This run uses the ASAP7 PDK with modified .lib files. The gates' delay, capacitance and power values were changed, so the results differ from those of the original ASAP7. The other PDK files (.lef, .gds, wire RC) are unchanged.

## config.mk

```make
export PLATFORM = asap7
export DESIGN_NAME = cla_mod_add_pipe
export DESIGN_NICKNAME = d
export VERILOG_FILES = /design/src/rtl/cla_mod_add_pipe.sv
export SDC_FILE = /design/constraint.sdc
export NUM_CORES = 1
export LEC_CHECK = 0
export BC_NLDM_LIB_FILES = /design/modified/asap7sc7p5t_AO_RVT_FF_nldm_211120.lib /design/modified/asap7sc7p5t_INVBUF_RVT_FF_nldm_220122.lib /design/modified/asap7sc7p5t_OA_RVT_FF_nldm_211120.lib /design/modified/asap7sc7p5t_SIMPLE_RVT_FF_nldm_211120.lib /design/modified/asap7sc7p5t_SEQ_RVT_FF_nldm_220123.lib
export BUFFER_PORTS_ARGS = -buffer_cell BUFx2_ASAP7_75t_R
export CORE_MARGIN = 1
export CORE_UTILIZATION = 25
export CORNER = BC
export CTS_BUF_LIST = BUFx16f_ASAP7_75t_R
export CTS_CLUSTER_DIAMETER = 30
export CTS_CLUSTER_SIZE = 20
export DETAILED_ROUTE_END_ITERATION = 12
export PLACE_DENSITY = 0.41
export SLEW_MARGIN = 0
export SYNTH_ARGS = -nofsm -noshare
export SYNTH_HDL_FRONTEND = slang
export SYNTH_SLANG_ARGS = --single-unit
```

## constraint.sdc

```tcl
# times in ps, capacitances in fF
create_clock -name clk -period 177 [get_ports clk]
set_input_delay 17.7 -clock clk [delete_from_list [all_inputs] [get_ports clk]]
set_output_delay 17.7 -clock clk [all_outputs]
set_load 5 [all_outputs]
```

## src/rtl/cla_mod_add_pipe.sv

```systemverilog
// cla_mod_add_pipe
//   Three-stage pipelined modular adder, out = (a op b) mod MOD.
//     S1: bitwise propagate/generate (b inverted for subtract).
//     S2: carry lookahead. Each 16-bit block uses four 4-bit lookahead
//         groups under one group-lookahead level. Block carries ripple
//         between 16-bit blocks. S2 registers sum and carry-out.
//     S3: conditional modulus correction into the output register.
//   Each stage boundary uses a valid/ready handshake. A stage loads when it
//   is empty or when the stage after it loads or drains in the same cycle.
//   Backpressure therefore reaches in_ready combinationally from out_ready.
//
// Parameters
//   DATA_WIDTH  operand width, multiple of 16
//   the modulus parameter; operands must be below it
//
// Ports
//   clk, rst            rising-edge clock, async active-high reset
//   in_valid/in_ready   upstream handshake
//   in_a, in_b, in_op   operands; in_op 0=add 1=sub
//   out_valid/out_ready downstream handshake
//   out_sum             result in [0, MOD-1]
//
// Configuration macro
//   CLA_MOD_SUB_EN  when defined, in_op is honoured (subtract support).
//                   When undefined, the block only adds and in_op is unused.
module cla_mod_add_pipe #(
    parameter int                    DATA_WIDTH = 16,
    parameter logic [DATA_WIDTH-1:0] MOD        = 16'hFFF1
) (
    input  logic                  clk,
    input  logic                  rst,
    input  logic                  in_valid,
    output logic                  in_ready,
    input  logic [DATA_WIDTH-1:0] in_a,
    input  logic [DATA_WIDTH-1:0] in_b,
    input  logic                  in_op,
    output logic                  out_valid,
    input  logic                  out_ready,
    output logic [DATA_WIDTH-1:0] out_sum
);

    localparam int NBLK = DATA_WIDTH / 16;

    // Returns the internal carries {c3,c2,c1} of a 4-bit lookahead group.
    function automatic logic [2:0] carry4(input logic [3:0] p, input logic [3:0] g,
                                          input logic ci);
        logic c1, c2, c3;
        c1 = g[0] | (ci & p[0]);
        c2 = g[1] | (g[0] & p[1]) | (ci & p[0] & p[1]);
        c3 = g[2] | (g[1] & p[2]) | (g[0] & p[1] & p[2]) | (ci & p[0] & p[1] & p[2]);
        return {c3, c2, c1};
    endfunction

    // Returns the group {generate, propagate} of a 4-bit lookahead group.
    function automatic logic [1:0] gp4(input logic [3:0] p, input logic [3:0] g);
        logic gg, pp;
        gg = g[3] | (g[2] & p[3]) | (g[1] & p[2] & p[3]) | (g[0] & p[1] & p[2] & p[3]);
        pp = &p;
        return {gg, pp};
    endfunction

    // vld_pipe[0] is the input valid; vld_pipe[k] is stage k occupancy.
    logic [3:1] vld_d, vld_q;
    logic [3:0] vld_pipe;
    logic       ld1, ld2, ld3;

    logic [DATA_WIDTH-1:0] p_d, p_q, g_d, g_q;
    logic [DATA_WIDTH-1:0] sum_d, sum_q;
    logic                  cout_d, cout_q;
    logic [DATA_WIDTH-1:0] out_d, out_q;

    logic [DATA_WIDTH-1:0] b_eff;
    logic                  c_in;
    logic [DATA_WIDTH:0]   carry;
    logic [3:0]            grp_g, grp_p, grp_c;
    logic [1:0]            blk_gp;
    logic [DATA_WIDTH-1:0] corr;
    logic [DATA_WIDTH:0]   sum_ext;

`ifdef CLA_MOD_SUB_EN
    logic op1_d, op1_q, op2_d, op2_q;
`else
    logic unused_op;
    assign unused_op = in_op;
`endif

    assign vld_pipe  = {vld_q, in_valid};
    assign in_ready  = ld1;
    assign out_valid = vld_q[3];
    assign out_sum   = out_q;

    // Handshake control: each stage can load when empty or when it is
    // being emptied this cycle.
    always_comb begin
        ld3   = !vld_q[3] | out_ready;
        ld2   = !vld_q[2] | ld3;
        ld1   = !vld_q[1] | ld2;
        vld_d = vld_q;
        if (ld1) vld_d[1] = vld_pipe[0];
        if (ld2) vld_d[2] = vld_pipe[1];
        if (ld3) vld_d[3] = vld_pipe[2];
    end

    // S1: propagate/generate.
    always_comb begin
`ifdef CLA_MOD_SUB_EN
        b_eff = in_op ? ~in_b : in_b;
        op1_d = op1_q;
        if (ld1 && in_valid) op1_d = in_op;
`else
        b_eff = in_b;
`endif
        p_d = p_q;
        g_d = g_q;
        if (ld1 && in_valid) begin
            p_d = in_a ^ b_eff;
            g_d = in_a & b_eff;
        end
    end

    // S2: two-level lookahead inside each 16-bit block. Carries between
    // blocks ripple.
    always_comb begin
`ifdef CLA_MOD_SUB_EN
        c_in = op1_q;
`else
        c_in = 1'b0;
`endif
        carry    = '0;
        carry[0] = c_in;
        grp_g    = '0;
        grp_p    = '0;
        grp_c    = '0;
        blk_gp   = '0;
        for (int k = 0; k < NBLK; k++) begin
            for (int j = 0; j < 4; j++)
                {grp_g[j], grp_p[j]} = gp4(p_q[16*k+4*j +: 4], g_q[16*k+4*j +: 4]);
            grp_c[0]   = carry[16*k];
            grp_c[3:1] = carry4(grp_p, grp_g, grp_c[0]);
            for (int j = 0; j < 4; j++) begin
                carry[16*k+4*j]       = grp_c[j];
                carry[16*k+4*j+1 +: 3] = carry4(p_q[16*k+4*j +: 4], g_q[16*k+4*j +: 4],
                                                grp_c[j]);
            end
            blk_gp          = gp4(grp_p, grp_g);
            carry[16*k+16]  = blk_gp[1] | (blk_gp[0] & grp_c[0]);
        end

        sum_d  = sum_q;
        cout_d = cout_q;
        if (ld2 && vld_q[1]) begin
            sum_d  = p_q ^ carry[DATA_WIDTH-1:0];
            cout_d = carry[DATA_WIDTH];
        end
`ifdef CLA_MOD_SUB_EN
        op2_d = op2_q;
        if (ld2 && vld_q[1]) op2_d = op1_q;
`endif
    end

    // S3: modulus correction. For add, a carry-out or sum >= MOD means the
    // true sum exceeds the modulus. For subtract, a missing carry-out is a
    // borrow, so MOD is added back.
    always_comb begin
        sum_ext = {cout_q, sum_q};
        corr    = sum_q;
`ifdef CLA_MOD_SUB_EN
        if (op2_q) begin
            if (!cout_q) corr = sum_q + MOD;
        end else if (sum_ext >= {1'b0, MOD}) begin
            corr = sum_q - MOD;
        end
`else
        if (sum_ext >= {1'b0, MOD}) corr = sum_q - MOD;
`endif
        out_d = out_q;
        if (ld3 && vld_q[2]) out_d = corr;
    end

    always_ff @(posedge clk or posedge rst) begin
        if (rst) begin
            vld_q  <= '0;
            p_q    <= '0;
            g_q    <= '0;
            sum_q  <= '0;
            cout_q <= 1'b0;
            out_q  <= '0;
`ifdef CLA_MOD_SUB_EN
            op1_q  <= 1'b0;
            op2_q  <= 1'b0;
`endif
        end else begin
            vld_q  <= vld_d;
            p_q    <= p_d;
            g_q    <= g_d;
            sum_q  <= sum_d;
            cout_q <= cout_d;
            out_q  <= out_d;
`ifdef CLA_MOD_SUB_EN
            op1_q  <= op1_d;
            op2_q  <= op2_d;
`endif
        end
    end

endmodule

```

## asap7_excerpts/config.mk

```make
# Some lines of asap7/config.mk
# A value set with ?= is a default, which the design's own settings replace.
export DONT_USE_CELLS          = *x1p*_ASAP7* *xp*_ASAP7*
export DONT_USE_CELLS          += SDF* ICG*
export IO_PLACER_H             ?= M4
export IO_PLACER_V             ?= M5
export PLACE_DENSITY ?= 0.60
export MIN_ROUTING_LAYER       ?= M2
export MIN_CLK_ROUTING_LAYER   ?= M4
export MAX_ROUTING_LAYER       ?= M7
```

## asap7_excerpts/tech.lef

```lef
# Some lines of asap7/lef/asap7_tech_1x_201209.lef
LAYER M1
  TYPE ROUTING ;
  DIRECTION VERTICAL ;
  PITCH 0.036 ;
  WIDTH 0.018 ;
END M1
LAYER M2
  TYPE ROUTING ;
  DIRECTION HORIZONTAL ;
  WIDTH 0.018 ;
  PITCH 0.045 0.036 ;
END M2
LAYER M3
  TYPE ROUTING ;
  DIRECTION VERTICAL ;
  PITCH 0.036 ;
  WIDTH 0.018 ;
END M3
LAYER M4
  TYPE ROUTING ;
  DIRECTION HORIZONTAL ;
  PITCH 0.048 ;
  WIDTH 0.024 ;
END M4
LAYER M5
  TYPE ROUTING ;
  DIRECTION VERTICAL ;
  PITCH 0.048 ;
  WIDTH 0.024 ;
END M5
LAYER M6
  TYPE ROUTING ;
  DIRECTION HORIZONTAL ;
  PITCH 0.064 ;
  WIDTH 0.032 ;
END M6
LAYER M7
  TYPE ROUTING ;
  DIRECTION VERTICAL ;
  PITCH 0.064 ;
  WIDTH 0.032 ;
  TYPE ROUTING ;
  DIRECTION VERTICAL ;
END M7
# Some lines of asap7/lef/asap7sc7p5t_28_R_1x_220121a.lef
SITE asap7sc7p5t
  CLASS CORE ;
  SIZE 0.054 BY 0.270 ;
END asap7sc7p5t
```

## asap7_excerpts/setRC.tcl

```tcl
# Some lines of asap7/setRC.tcl
# kohm/um and fF/um, for estimates until the routed wires are extracted.
set_layer_rc -layer M2 -resistance 4.62311E-02 -capacitance 1.84542E-01
set_layer_rc -layer M3 -resistance 3.63251E-02 -capacitance 1.53955E-01
set_layer_rc -layer M4 -resistance 2.03083E-02 -capacitance 1.89434E-01
set_layer_rc -layer M5 -resistance 1.93005E-02 -capacitance 1.71593E-01
set_layer_rc -layer M6 -resistance 1.18619E-02 -capacitance 1.76146E-01
set_layer_rc -layer M7 -resistance 1.25311E-02 -capacitance 1.47030E-01
set_wire_rc -signal -resistance 3.23151E-02 -capacitance 1.73323E-01
set_wire_rc -clock -resistance 5.13971E-02 -capacitance 1.44549E-01
```

## asap7_excerpts/modified/cells.lib

```liberty
/* modified .lib (not the original values) */
/* An excerpt, not the whole library; the values are the modified ones that the flow read. It holds,
   for a selection of cell families, the type with the most total area after synthesis (run 1). It
   also covers part of the worst setup path after layout (run 1). Some of that path's arcs have
   their delay table, with only the index points near the path's slews and loads. Where several
   tables fit an arc's edges, the slowest sets its delay; tables that set no delay on this path are
   left out. Further tables are examples, with their first few index points only. All files have the
   units and conditions of the first. Other cells, attributes and tables are omitted. */
/* /design/modified/asap7sc7p5t_AO_RVT_FF_nldm_211120.lib (modified) */
library (asap7sc7p5t_AO_RVT_FF_nldm_211120) {
  delay_model : table_lookup;
  capacitive_load_unit (1,ff);
  leakage_power_unit : "1pW";
  time_unit : "1ps";
  voltage_unit : "1V";
  nom_voltage : 0.77;
  lu_table_template (delay_template_7x7_x1) {
    variable_1 : input_net_transition;
    variable_2 : total_output_net_capacitance;
  }
  cell (AO21x1_ASAP7_75t_R) {
    area : 0.08748;
    leakage_power () {
      value : 39.3672;
    }
    pin (Y) {
      direction : output;
      function : "(A1 * A2) + (B)";
      max_capacitance : 46.08;
      timing () {
        related_pin : "A1";
        timing_sense : positive_unate;
        timing_type : combinational;
        cell_rise (delay_template_7x7_x1) {
          index_1 ("5, 10");
          index_2 ("0.72, 1.44");
          values ( \
            "8.85996, 10.4944", \
            "9.49082, 11.128" \
          );
        }
      }
    }
    pin (A1) {
      direction : input;
      capacitance : 0.496006;
    }
    pin (A2) {
      direction : input;
      capacitance : 0.507338;
    }
    pin (B) {
      direction : input;
      capacitance : 0.50757;
    }
  }
}
/* /design/modified/asap7sc7p5t_INVBUF_RVT_FF_nldm_220122.lib (modified) */
library (asap7sc7p5t_INVBUF_RVT_FF_nldm_211120) {
  lu_table_template (delay_template_7x7_x1) {
    variable_1 : input_net_transition;
    variable_2 : total_output_net_capacitance;
  }
  cell (BUFx2_ASAP7_75t_R) {
    area : 0.0729;
    leakage_power () {
      value : 64.3642;
    }
    pin (Y) {
      direction : output;
      function : "A";
      max_capacitance : 92.16;
    }
    pin (A) {
      direction : input;
      capacitance : 0.640517;
    }
  }
  cell (BUFx6f_ASAP7_75t_R) {
    area : 0.1458;
    pin (Y) {
      direction : output;
      function : "A";
      max_capacitance : 184.32;
      timing () {
        related_pin : "A";
        timing_sense : positive_unate;
        timing_type : combinational;
        cell_fall (delay_template_7x7_x1) {
          index_1 ("5, 10, 20");
          index_2 ("11.52, 23.04, 46.08");
          values ( \
            "13.6286, 17.7613, 25.6194", \
            "15.0832, 19.2075, 27.0648", \
            "17.6758, 21.7977, 29.6759" \
          );
        }
      }
    }
    pin (A) {
      direction : input;
      capacitance : 1.47981;
    }
  }
  cell (INVx1_ASAP7_75t_R) {
    area : 0.04374;
    leakage_power () {
      value : 15.9819;
    }
    pin (Y) {
      direction : output;
      function : "!A";
      max_capacitance : 46.08;
      timing () {
        related_pin : "A";
        timing_sense : negative_unate;
        timing_type : combinational;
        cell_rise (delay_template_7x7_x1) {
          index_1 ("5, 10");
          index_2 ("0.72, 1.44, 2.88");
          values ( \
            "3.4492, 4.76071, 7.32886", \
            "4.43076, 5.87751, 8.43409" \
          );
        }
      }
    }
    pin (A) {
      direction : input;
      capacitance : 0.519624;
    }
  }
}
/* /design/modified/asap7sc7p5t_OA_RVT_FF_nldm_211120.lib (modified) */
library (asap7sc7p5t_OA_RVT_FF_nldm_211120) {
  lu_table_template (delay_template_7x7_x1) {
    variable_1 : input_net_transition;
    variable_2 : total_output_net_capacitance;
  }
  power_lut_template (power_template_7x7_x1) {
    variable_1 : input_transition_time;
    variable_2 : total_output_net_capacitance;
  }
  cell (OA21x2_ASAP7_75t_R) {
    area : 0.10206;
    leakage_power () {
      value : 55.6447;
    }
    pin (Y) {
      direction : output;
      function : "(A1 * B) + (A2 * B)";
      max_capacitance : 92.16;
      timing () {
        related_pin : "B";
        timing_sense : positive_unate;
        timing_type : combinational;
        when : "(A1 * !A2)";
        cell_rise (delay_template_7x7_x1) {
          index_1 ("10, 20, 40");
          index_2 ("1.44, 2.88, 5.76");
          values ( \
            "10.4546, 12.0097, 14.6809", \
            "11.5483, 13.1012, 15.7745", \
            "13.2449, 14.8383, 17.5515" \
          );
        }
      }
      internal_power () {
        related_pin : "B";
        when : "(!A1 * A2)";
        rise_power (power_template_7x7_x1) {
          index_1 ("5, 10");
          index_2 ("1.44, 2.88");
          values ( \
            "0.137082, 0.143426", \
            "0.133357, 0.13928" \
          );
        }
      }
    }
    pin (A1) {
      direction : input;
      capacitance : 0.500869;
    }
    pin (A2) {
      direction : input;
      capacitance : 0.525277;
    }
    pin (B) {
      direction : input;
      capacitance : 0.51542;
    }
  }
}
/* /design/modified/asap7sc7p5t_SIMPLE_RVT_FF_nldm_211120.lib (modified) */
library (asap7sc7p5t_SIMPLE_RVT_FF_nldm_250407) {
  lu_table_template (delay_template_7x7) {
    variable_1 : input_net_transition;
    variable_2 : total_output_net_capacitance;
  }
  power_lut_template (power_template_7x7) {
    variable_1 : input_transition_time;
    variable_2 : total_output_net_capacitance;
  }
  cell (AND3x1_ASAP7_75t_R) {
    area : 0.08748;
    cell_leakage_power : 39.979;
    leakage_power () {
      value : 39.979;
    }
    pin (Y) {
      direction : output;
      function : "(A * B * C)";
      max_capacitance : 46.08;
      timing () {
        related_pin : "A";
        timing_sense : positive_unate;
        timing_type : combinational;
        cell_rise (delay_template_7x7) {
          index_1 ("5, 10, 20");
          index_2 ("0.72, 1.44");
          values ( \
            "12.6672, 14.7259", \
            "13.677, 15.7243", \
            "15.6788, 17.7368" \
          );
        }
      }
    }
    pin (A) {
      direction : input;
      capacitance : 0.535724;
    }
    pin (B) {
      direction : input;
      capacitance : 0.502207;
    }
    pin (C) {
      direction : input;
      capacitance : 0.529242;
    }
  }
  cell (NAND2x1_ASAP7_75t_R) {
    area : 0.08748;
    cell_leakage_power : 56.2276;
    leakage_power () {
      value : 56.2276;
    }
    pin (Y) {
      direction : output;
      function : "(!A) + (!B)";
      max_capacitance : 46.08;
      timing () {
        related_pin : "B";
        timing_sense : negative_unate;
        timing_type : combinational;
        cell_rise (delay_template_7x7) {
          index_1 ("20, 40, 80");
          index_2 ("0.72, 1.44, 2.88");
          values ( \
            "9.84528, 12.5832, 16.9195", \
            "13.0631, 16.6502, 22.3429", \
            "17.8846, 22.6078, 30.0705" \
          );
        }
      }
    }
    pin (A) {
      direction : input;
      capacitance : 1.0574;
    }
    pin (B) {
      direction : input;
      capacitance : 1.05894;
    }
  }
  cell (NOR2x1_ASAP7_75t_R) {
    area : 0.08748;
    cell_leakage_power : 20.6428;
    leakage_power () {
      value : 20.6428;
    }
    pin (Y) {
      direction : output;
      function : "(!A * !B)";
      max_capacitance : 46.08;
    }
    pin (A) {
      direction : input;
      capacitance : 1.19838;
    }
    pin (B) {
      direction : input;
      capacitance : 1.21461;
    }
  }
  cell (NOR3x1_ASAP7_75t_R) {
    area : 0.16038;
    pin (Y) {
      direction : output;
      function : "(!A * !B * !C)";
      max_capacitance : 46.08;
      timing () {
        related_pin : "B";
        timing_sense : negative_unate;
        timing_type : combinational;
        cell_fall (delay_template_7x7) {
          index_1 ("20, 40, 80");
          index_2 ("2.88, 5.76, 11.52");
          values ( \
            "12.2414, 16.8448, 25.9095", \
            "15.746, 21.0422, 30.2113", \
            "20.4856, 27.3673, 38.4835" \
          );
        }
      }
    }
    pin (A) {
      direction : input;
      capacitance : 1.57875;
    }
    pin (B) {
      direction : input;
      capacitance : 1.53614;
    }
    pin (C) {
      direction : input;
      capacitance : 1.49292;
    }
  }
  cell (OR3x1_ASAP7_75t_R) {
    area : 0.08748;
    cell_leakage_power : 34.2191;
    leakage_power () {
      value : 34.2191;
    }
    pin (Y) {
      direction : output;
      function : "(A) + (B) + (C)";
      max_capacitance : 46.08;
      timing () {
        related_pin : "A";
        timing_sense : positive_unate;
        timing_type : combinational;
        cell_rise (delay_template_7x7) {
          index_1 ("5, 10, 20");
          index_2 ("0.72, 1.44, 2.88");
          values ( \
            "5.79161, 6.99834, 9.26016", \
            "6.60748, 7.81573, 10.0819", \
            "7.72189, 8.94754, 11.2447" \
          );
        }
      }
    }
    pin (A) {
      direction : input;
      capacitance : 0.62101;
    }
    pin (B) {
      direction : input;
      capacitance : 0.582528;
    }
    pin (C) {
      direction : input;
      capacitance : 0.613955;
    }
  }
  cell (TIEHIx1_ASAP7_75t_R) {
    area : 0.04374;
    cell_leakage_power : 0.44972;
    leakage_power () {
      value : 0.44972;
    }
    pin (H) {
      direction : output;
      function : "1";
    }
  }
  cell (XOR2x2_ASAP7_75t_R) {
    area : 0.16038;
    cell_leakage_power : 100.941;
    leakage_power () {
      value : 100.941;
    }
    pin (Y) {
      direction : output;
      function : "(A * !B) + (!A * B)";
      max_capacitance : 92.16;
      timing () {
        related_pin : "A";
        timing_sense : non_unate;
        timing_type : combinational;
        cell_rise (delay_template_7x7) {
          index_1 ("5, 10, 20");
          index_2 ("1.44, 2.88, 5.76");
          values ( \
            "20.4197, 22.705, 26.5953", \
            "21.7168, 24.0057, 27.8952", \
            "23.9726, 26.2635, 30.1554" \
          );
        }
      }
      internal_power () {
        related_pin : "B";
        rise_power (power_template_7x7) {
          index_1 ("5, 10");
          index_2 ("1.44, 2.88");
          values ( \
            "0.905763, 0.915223", \
            "0.897186, 0.908558" \
          );
        }
      }
    }
    pin (A) {
      direction : input;
      capacitance : 0.906202;
    }
    pin (B) {
      direction : input;
      capacitance : 0.984383;
    }
  }
}
/* /design/modified/asap7sc7p5t_SEQ_RVT_FF_nldm_220123.lib (modified) */
library (asap7sc7p5t_SEQ_RVT_FF_nldm_220123) {
  lu_table_template (delay_template_7x7) {
    variable_1 : input_net_transition;
    variable_2 : total_output_net_capacitance;
  }
  power_lut_template (passive_power_template_7x1) {
    variable_1 : input_transition_time;
  }
  cell (DFFASRHQNx1_ASAP7_75t_R) {
    area : 0.37908;
    leakage_power () {
      value : 108.682;
    }
    pin (QN) {
      direction : output;
      function : "IQN";
      max_capacitance : 46.08;
      timing () {
        related_pin : "CLK";
        timing_sense : non_unate;
        timing_type : rising_edge;
        cell_rise (delay_template_7x7) {
          index_1 ("5, 10");
          index_2 ("1.44, 2.88, 5.76");
          values ( \
            "26.3093, 30.0985, 36.3892", \
            "27.3007, 31.0917, 37.3811" \
          );
        }
      }
    }
    pin (CLK) {
      direction : input;
      capacitance : 0.387427;
      internal_power () {
        when : "(!D * !RESETN * !SETN * !QN)";
        rise_power (passive_power_template_7x1) {
          index_1 ("5, 10");
          values ( \
            "0.237495, 0.234059" \
          );
        }
      }
    }
    pin (D) {
      direction : input;
      capacitance : 0.48004;
    }
    pin (RESETN) {
      direction : input;
      capacitance : 0.61824;
    }
    pin (SETN) {
      direction : input;
      capacitance : 0.896634;
    }
    ff (IQN,IQNN) {
      clear : "!SETN";
      clocked_on : "CLK";
      next_state : "!D";
      preset : "!RESETN";
    }
  }
}
```

(results with the modified .lib)
Use of the excerpt's cells after synthesis (run 1)
- instances and area (cell ; number ; area (um2)):
    DFFASRHQNx1 ; 68 ; 25.777
    XOR2x2 ; 33 ; 5.293
    OA21x2 ; 42 ; 4.287
    AO21x1 ; 39 ; 3.412
    NAND2x1 ; 29 ; 2.537
    AND3x1 ; 24 ; 2.100
    INVx1 ; 39 ; 1.706
    OR3x1 ; 14 ; 1.225
    BUFx2 ; 10 ; 0.729
    NOR2x1 ; 6 ; 0.525
    NOR3x1 ; 1 ; 0.160
    TIEHIx1 ; 1 ; 0.044
    types not in the excerpt (18) ; 62 ; 7.086
    all cells ; 368 ; 54.879

Slew, load and delay along the final worst setup path (run 1)
Loads are pin plus wire capacitance. Wire resistance can move a delay away from a plain table lookup.
- kind: register -> register
- clock arrival at the launching flip-flop: 31.1 ps
- arcs (cell ; arc ; edges ; input wire delay (ps) ; input transition (ps) ; load (fF) ; arc delay (ps) ; arrival at the output (ps)):
    DFFASRHQNx1 ; CLK -> QN ; rise -> rise ; 0.0 ; 6.0 ; 4.84 ; 34.2 ; 65.4
    NOR3x1 ; B -> Y ; rise -> fall ; 0.7 ; 26.5 ; 6.19 ; 18.2 ; 84.2
    NAND2x2 ; B -> Y ; fall -> rise ; 1.7 ; 28.0 ; 3.05 ; 14.5 ; 100.4
    NAND2x1 ; B -> Y ; rise -> fall ; 0.4 ; 16.7 ; 1.56 ; 9.4 ; 110.2
    BUFx6f ; A -> Y ; fall -> fall ; 0.1 ; 12.2 ; 38.27 ; 15.9 ; 126.2
    NAND2x1 ; B -> Y ; fall -> rise ; 21.0 ; 70.7 ; 0.77 ; 17.1 ; 164.3
    OA21x2 ; B -> Y ; rise -> rise ; 0.1 ; 18.6 ; 0.54 ; 10.4 ; 174.7
- arrival: 174.8 ps
- data required time: 198.9 ps
- setup slack: 24.1 ps

(results with the modified .lib)
==> run metrics, run 1 <==
Max Cap Viol=0; Clk Latency, worst-skew pair=33 ps; area share of the largest cell type after synthesis=between 40 and 50%; utilization after layout=31.65%; Std-Cell Rows=54; DR pass1 iterations=3; final setup fails=0; top_reg_cell synth=DFFASRHQNx1; Ports=55; critical path class=flop to flop; Final Wtd Congestion=roughly 0.53; die width=~17 um; final total power=2.071 mW; Worst-path clk slew=7 ps; Leak=21.18 nW; fraction of synthesis flops using an asynchronous set or reset pin=100.0%; top routing layer used=M5; Slew Viols, Final=0; port bufs=53; CTS root buf=BUFx16f; Slew headroom=approximately 77%; Hold Path Class=input pin to flop; ANT nets after route=0; RSZ-0062 raised after global routing=no; Synth area leaders=DFFASRHQNx1 47%, XOR2x2 9.6%, OA21x2 7.8%; post-detailed-route wirelength per cell=between 1.5 and 2 um; Post-CTS Repair Setup Buffers=0; Place WS=between 30 and 40 ps; PD cells=a little over 30000 nW/um^2; final period utilization=between 80% and 90%; die outline height=~17 um; full die area=282.8 um^2; Syn Inst Count=approximately 370; GRT Overall Usage=between 4 and 5%; count leader, synth=DFFASRHQNx1; Synth Area per Inst=about 0.15 um^2; via count=about 3500; cell taking the most area after synthesis=DFFASRHQNx1; vias in the first global route=about 3500; placed instance count=590; setup_tns=0 ps; first-pass GRT wire length=roughly 1700 um; Worst setup EP type=flop; Post-Syn Area=54.88 um^2; Max VDD drop=around 7.9 mV; CP startpoint kind=flop; outcome=finished clean; Layout Cells excl Fill=609; Slew @ Worst Pin=74.85 ps; area delta synth->final=23.96%; core area=approximately 210 um^2; clk buf depth=2; DRC viols=0; Starting Density=between 20% and 30%; ANT cells=0; #FFs+latches synth=68; total gr overflow=0; share of layout cells above drive strength 1=35.73%; routed wl M4=approximately 71 um; HPWL Detailed=approximately 770 um; FMAX=between 6000 and 7000 MHz; crit-path max FO=47; Starting DRT DRC Count=46; commonest cells in the netlist=68 x DFFASRHQNx1, 42 x OA21x2, 39 x AO21x1, 39 x INVx1, 33 x XOR2x2; sequential element share of the synthesized area=a little under half; YS warnings=1; H-tree depth=3; CTS tree=built; Tmin final=152.9 ps; Avg Vias per Cell=5.754; Hold Fails Final Rpt=0; wl on M2=483 um; CP Data Required Time=between 150 and 200 ps; Final #Nets=approximately 530; # resized after CTS=0; Cell variety after synth=30; arrival time at the worst endpoint=175 ps; Post-Route WL=between 1000 and 1500 um; total CTS buffers=9; fill count=1034; fin worst setup slack=between 20 and 25 ps; largest net degree at the start of global routing=48; Worst Clk Skew=around 2.7 ps; clk sink count=~70; M3 routed WL=441 um
## logic make-up (layout without fill, tap and decap cells)
kind of cell / count (synthesis) / count (layout) / share of synthesized area (%)
compound gates: 101 / 101 / 19.02
xor+xnor: 36 / 36 / 10.55
buf+inv: 50 / 116 / 4.596
flops: 68 / 68 / 46.97
other cells: 1 / 68 / 0.07970
simple gates: 112 / 112 / 18.78
## layout by cell type, fill, tap and decap left out, types with 6 or more instances in the layout
cell,instances
NAND2x1,29
INVx1,42
NOR2x1,6
OR3x1,14
AND3x1,24
OR4x1,8
XOR2x2,33
BUFx2,56
BUFx16f,9
TIEHIx1,68
AND2x2,15
OAI21x1,6
DFFASRHQNx1,68
OA21x2,42
AO21x1,39
## through the flow
| step | hold slack [ps] | instance area, um^2 |
|---|---|---|
| final | 3.492 | 68.03 |
| after global routing | 2.189 | 68.03 |
| after CTS | 1.124 | 68.03 |
| after detailed placement | 24.30 | 64.56 |
| after global placement | 24.06 | 64.56 |
| after floorplan | 14.33 | 57.81 |
## what timing repair did
action / in CTS / in global routing
hold buffers: 3 / 0
endpoints found under the hold margin: 8 / 0
setup endpoints to repair: 0 / 0
## final timing paths
check	startpoint	to	slack, ps	depth (start not counted)
worst min register to register	out_sum[4]	out_sum[4]	24	1
min in group asynchronous	rst	out_sum[0]	6	3
worst min-delay path	in_a[12]	g_q[12]	3	3
max in group asynchronous	rst	g_q[9]	129	4
worst max register to register	vld_q[2]	p_q[11]	24	6
worst max-delay path	vld_q[2]	p_q[11]	24	6
## routing by layer
layer	up-vias	track usage, %
M6	0	0
M2	1937	11.41
M4	27	2.378
M7	-	0
M3	115	8.060
M5	0	1.224
M1	1425	-
## flip-flops by register name, indices dropped and copies added, names as in the netlist
name and count:
cout_q 1, out_sum 16, p_q 16, sum_q 16, g_q 16, vld_q 3
## critical path, cell delays in order, from the launching register on
cell and delay, ps:
DFFASRHQNx1 34, NOR3x1 18, NAND2x2 15, NAND2x1 9
BUFx6f 16, NAND2x1 17, OA21x2 10
## power breakdown
part	switching, mW	internal (mW)
sequential	0.151	0.532
combinational	0.400	0.374
clock	0.230	0.383
## final cells by class
cell class	count	area [um^2]	share of cell area, %
multi-input cells	249	26.54	39.01
clock inverters	7	0.3645	0.5358
repair buffers	61	4.636	6.815
flip-flops and latches	68	25.78	37.89
well taps	108	3.149	4.629
tie cells	68	2.974	4.372
clock buffers	9	2.887	4.243
inverters	39	1.706	2.508
No activity file was read; power rests on OpenSTA's default activity.
==> run 2, diff against run 1 <==
BUFFER_PORTS_ARGS = -buffer_cell BUFx3_ASAP7_75t_R   (was -buffer_cell BUFx2_ASAP7_75t_R)
SKIP_LAST_GASP = 1   (was unset)
(results with the modified .lib)
==> run 2 against run 1 <==
Sequential share of layout area decreased by 0.30 points. Sequential power is essentially flat. Cell area up 0.79%. Core utilization rose by 0.25 points. Count of clock-buffer cells in the layout unchanged. Critical endpoint is now p_q[12]. Largest power group unchanged.
==> run metrics, run 2 (same netlist as run 1, synthesis figures left out) <==
reg2reg setup slack=20 ps (-4 ps); FMAX=6355 MHz (-2.8%); ANT cells=0 (unchanged); area delta synth->final=24.95%; full die area=282.8 um^2 (unchanged); GRT Overall Usage=4.568% (-0.098 points); Place WS=30.75 ps (-0.2661 ps); Post-Layout Inst Area=68.57 um^2 (+0.79%); critical path class=flop to flop; crit-path max FO=47 (unchanged); Max VDD drop=8.254 mV (+5.1%); utilization after layout=31.90% (+0.25 points); Area after DPL=65.16 um^2 (+0.93%); fin worst setup slack=19.64 ps (-4.430 ps); Worst setup EP type=flop; Slew Viols, Final=0 (unchanged); Post-Route WL=1010 um (-1.1%); r2r worst-path depth=6 (unchanged); ANT nets after route=0 (unchanged); DR pass1 iterations=3 (unchanged); die outline height=16.82 um (unchanged); Critical Path End=p_q[12]; Fin Hold WS=2.229 ps (-1.263 ps); Crit Reg-Reg Startpoint=vld_q[2]; Slew headroom=64.77% (-12 points); Max Cap Viol=0 (unchanged); clk sink count=68 (unchanged); CP Data Required Time=199 ps (about the same); most frequent cells in the layout=68 x DFFASRHQNx1, 68 x TIEHIx1, 54 x BUFx3, 42 x OA21x2, 41 x INVx1; Starting DRT DRC Count=61 (+33%); Worst-path clk slew=7 ps (about the same); first-pass GRT wire length=1656 um (-2.4%); Hold Fails Final Rpt=0 (unchanged); setup_tns=0 ps (unchanged); die width=16.82 um (unchanged); post-detailed-route wirelength per cell=1.667 um (-0.59%); RSZ-0062 raised after global routing=no; core area=214.9 um^2 (unchanged); outcome=finished clean; Std-Cell Rows=54 (unchanged); via count=3496 (-0.23%); CTS tree=built; Hold Path Class=input pin to flop; DRC viols=0 (unchanged); critical path startpoint=vld_q[2]; Final #Nets=530 (-0.56%); Worst Clk Skew=2.721 ps (+0.006300 ps); terminus of the critical flop-to-flop path=p_q[12]; PD cells=30610 nW/um^2 (+0.56%); final setup fails=0 (unchanged); Clk Latency, worst-skew pair=32 ps (about the same); largest net degree at the start of global routing=69 (+44%); Slew @ Worst Pin=112.7 ps (+37.90 ps); HPWL Detailed=732.1 um (-4.7%); port bufs=53 (unchanged); CTS root buf=BUFx16f; CP startpoint kind=flop; Final Wtd Congestion=0.5270 (-0.25%); # resized after CTS=0 (unchanged); arrival time at the worst endpoint=180 ps (+5 ps); share of layout cells above drive strength 1=35.54% (-0.19 points); clk buf depth=2 (unchanged); Leak=21.94 nW (+3.6%); fill count=1015 (-1.8%); Avg Vias per Cell=5.769 (+0.27%); Tmin final=157.4 ps (+4.430 ps); vias in the first global route=3406 (-3.2%); total gr overflow=0 (unchanged); Starting Density=25.53% (unchanged); Ports=55 (unchanged); total CTS buffers=9 (unchanged); final period utilization=88.90% (+2.5 points); H-tree depth=3 (unchanged)
-- run 2: power breakdown --
part | internal [mW] | leakage, nW | total, mW | switching (mW)
Combinational | 0.399 | 15.1 | 0.799 | 0.400
Clock | 0.384 | 2.27 | 0.616 | 0.233
Sequential | 0.533 | 4.59 | 0.684 | 0.151
Total | 1.31 | 21.9 | 2.10 | 0.784
-- run 2: what timing repair did --
action,CTS,global route
setup buffers,0,0
hold endpoints to repair,2,0
hold buffers,2,0
-- run 2: through the flow --
stage,instances,total power [mW]
global placement,588,1.493
detailed placement,588,1.498
global route,606,2.192
floorplan,435,1.306
CTS,606,2.126
finish,606,2.099
-- run 2: layout make-up --
type	instances	area [um^2]	area share (%)
clock inverter	7	0.3791	0.5528
timing repair buffer	58	5.161	7.527
tap	108	3.149	4.593
inverter	39	1.706	2.488
sequential	68	25.78	37.59
tie	68	2.974	4.338
clock buffer	9	2.887	4.210
multi-input combinational	249	26.54	38.70
-- run 2: per-layer routing --
metal	vias up	GRT usage (%)	part of all wire [%]	wire length (um)
M1	1419	-	-	-
M2	1946	10.92	47	475
M3	103	8.103	43	438
M4	28	2.308	6.8	69
M5	0	1.210	2.6	26
M6	0	0	0	0
M7	-	0	0	0
-- run 2: worst max-delay path: stages, from the launching register on --
cell and delay [ps]:
DFFASRHQNx1 34, NOR3x1 18, NAND2x2 15, NAND2x1 9, BUFx6f 16, NAND2x1 17
OA21x2 10
-- run 2: how the worst min path moves through the flow --
stage                          start         end  slack [ps]  cells after the start
final                       in_a[11]     g_q[11]           2                      3
after global routing        in_a[12]     g_q[12]         0.9                      3
after CTS                    in_a[2]      g_q[2]        0.06                      3
after detailed placement  out_sum[4]  out_sum[4]          24                      1
after global placement    out_sum[4]  out_sum[4]          24                      1
after floorplan            out_ready    vld_q[3]          14                      1
==> run 3, diff against run 2 <==
clock period = 160 ps   (was 177 ps; I/O delays follow)
(results with the modified .lib)
==> run 3 against run 2 <==
Clock power rose by 15%. Maximum frequency rose by 7.0%. Final cell count rose by 6.6%. Register-to-register slack got worse by 7 ps. Hold slack improved by 0.34 ps. Cell area rose by 4.7%. Setup slack got worse by 6.6 ps. Critical path depth did not move. Core utilization rose by 1.5 points. Combinational power rose by 22%. Via count rose by 6.0%. Global-route usage rose by 0.23 points. Largest power group unchanged.
==> run metrics, run 3 (same netlist as run 1, synthesis figures left out) <==
area delta synth->final=30.79%; clk sink count=68 (unchanged); total CTS buffers=9 (unchanged); Avg Vias per Cell=5.737 (-0.56%); via count=3706 (+6.0%); critical path class=flop to flop; vias in the first global route=3785 (+11%); clk buf depth=2 (unchanged); Post-Layout Inst Area=71.78 um^2 (+4.7%); Clk Latency, worst-skew pair=32 ps (about the same); Slew Viols, Final=0 (unchanged); largest net degree at the start of global routing=69 (unchanged); core area=214.9 um^2 (unchanged); crit-path max FO=4 (-91%); total gr overflow=0 (unchanged); Worst-path clk slew=6 ps (about the same); Final #Nets=570 (+7.5%); Hold Fails Final Rpt=0 (unchanged); GRT Overall Usage=4.802% (+0.23 points); die width=16.82 um (unchanged); final setup fails=0 (unchanged); Slew headroom=73.74% (+9.0 points); full die area=282.8 um^2 (unchanged); most used cell, CP=OR5x1; Max Cap Viol=0 (unchanged); Starting DRT DRC Count=69 (+13%); CP delay by family, top=simple AND/OR/NAND/NOR gates; setup_tns=0 ps (unchanged); Post-Route WL=1042 um (+3.2%); FMAX=6803 MHz (+7.0%); Worst setup EP type=flop; CP Data Required Time=181 ps (-18 ps); DRC viols=0 (unchanged); Final Wtd Congestion=0.5296 (+0.49%); CTS root buf=BUFx16f; crit path max-delay cell type=DFFASRHQNx1; RSZ-0062 raised after global routing=no; first-pass GRT wire length=1759 um (+6.2%); Max VDD drop=9.499 mV (+15%); ANT nets after route=0 (unchanged); final period utilization=91.87% (+3.0 points); HPWL Detailed=754 um (+3.0%); Area after DPL=66.12 um^2 (+1.5%); critical-path cell list=OR5x1 > OR5x1 > NAND2x2 > AND4x1 > XNOR2x1 > AO21x2; # resized after CTS=0 (unchanged); PD cells=33470 nW/um^2 (+9.4%); outcome=finished clean; CP startpoint kind=flop; arrival time at the worst endpoint=168 ps (-11 ps); CP max stage delay=31 ps (-3 ps); post-detailed-route wirelength per cell=1.613 um (-3.2%); fill count=1055 (+3.9%); Leak=23.60 nW (+7.6%); most frequent cells in the layout=68 x DFFASRHQNx1, 68 x TIEHIx1, 65 x BUFx3, 42 x OA21x2; Std-Cell Rows=54 (unchanged); Starting Density=25.53% (unchanged); Post-CTS Repair Setup Buffers=0 (unchanged); Hold Path Class=input pin to flop; ANT cells=0 (unchanged); Slew @ Worst Pin=84.02 ps (-28.73 ps); port bufs=53 (unchanged); Ports=55 (unchanged); CTS tree=built; Worst Clk Skew=2.791 ps (+0.06991 ps); H-tree depth=3 (unchanged); DR pass1 iterations=3 (unchanged); WP buf/inv=0 (-1); die outline height=16.82 um (unchanged); share of layout cells above drive strength 1=40.71% (+5.2 points); Tmin final=147.0 ps (-10.36 ps)
[run 3: cell types whose count changed in the layout (fill, tap and decap cells not counted), sizes merged]
cell and delta:
BUF +40
[run 3: worst min-delay path: stages]
cell and delay (ps):
BUFx3 9, AND3x1 8, AO21x1 8
[run 3: repair_timing]
action	4_1_cts	5_1_grt
setup endpoints to repair	0	0
hold buffers	31	0
hold endpoints to repair	17	0
[run 3: path summary, 6_finish.rpt]
check | from | endpoint | slack [ps] | cells after the start
setup reg to reg | sum_q[10] | out_sum[3] | 13 | 6
setup / recovery | sum_q[10] | out_sum[3] | 13 | 6
min in group asynchronous | rst | vld_q[3] | 5 | 3
hold / removal | in_b[15] | g_q[15] | 3 | 3
max in group asynchronous | rst | p_q[8] | 130 | 3
hold reg to reg | out_sum[4] | out_sum[4] | 24 | 1
[run 3: stage by stage]
stage	std cells	power (mW)	setup slack, ps	utilization [%]	hold slack, ps
global placement	599	1.695	15.68	30.76	23.85
floorplan	435	1.445	16.06	-	12.63
CTS	646	2.436	12.05	33.39	0.1737
detailed placement	599	1.700	15.39	30.76	24.02
finish	646	2.403	13.01	33.39	2.571
global route	646	2.511	9.269	33.39	1.915
[run 3: metal layers]
metal	track usage, %	vias to the layer above	wire, um
M7	0	-	0
M6	0	0	0
M5	1.513	0	29
M4	2.086	30	66
M3	9.039	107	468
M2	10.95	2070	477
M1	-	1499	-
[run 3: where the power goes]
group | switching [mW] | internal (mW)
Sequential | 0.133 | 0.589
Clock | 0.276 | 0.430
Combinational | 0.492 | 0.482
[run 3: layout make-up]
type | instances | area, um^2 | area share (%)
tap | 108 | 3.149 | 4.388
multi-input combinational | 249 | 26.54 | 36.97
inverter | 39 | 1.706 | 2.377
tie | 68 | 2.974 | 4.144
clock buffer | 9 | 2.887 | 4.022
sequential | 68 | 25.78 | 35.91
clock inverter | 7 | 0.5103 | 0.7109
timing repair buffer | 98 | 8.238 | 11.48
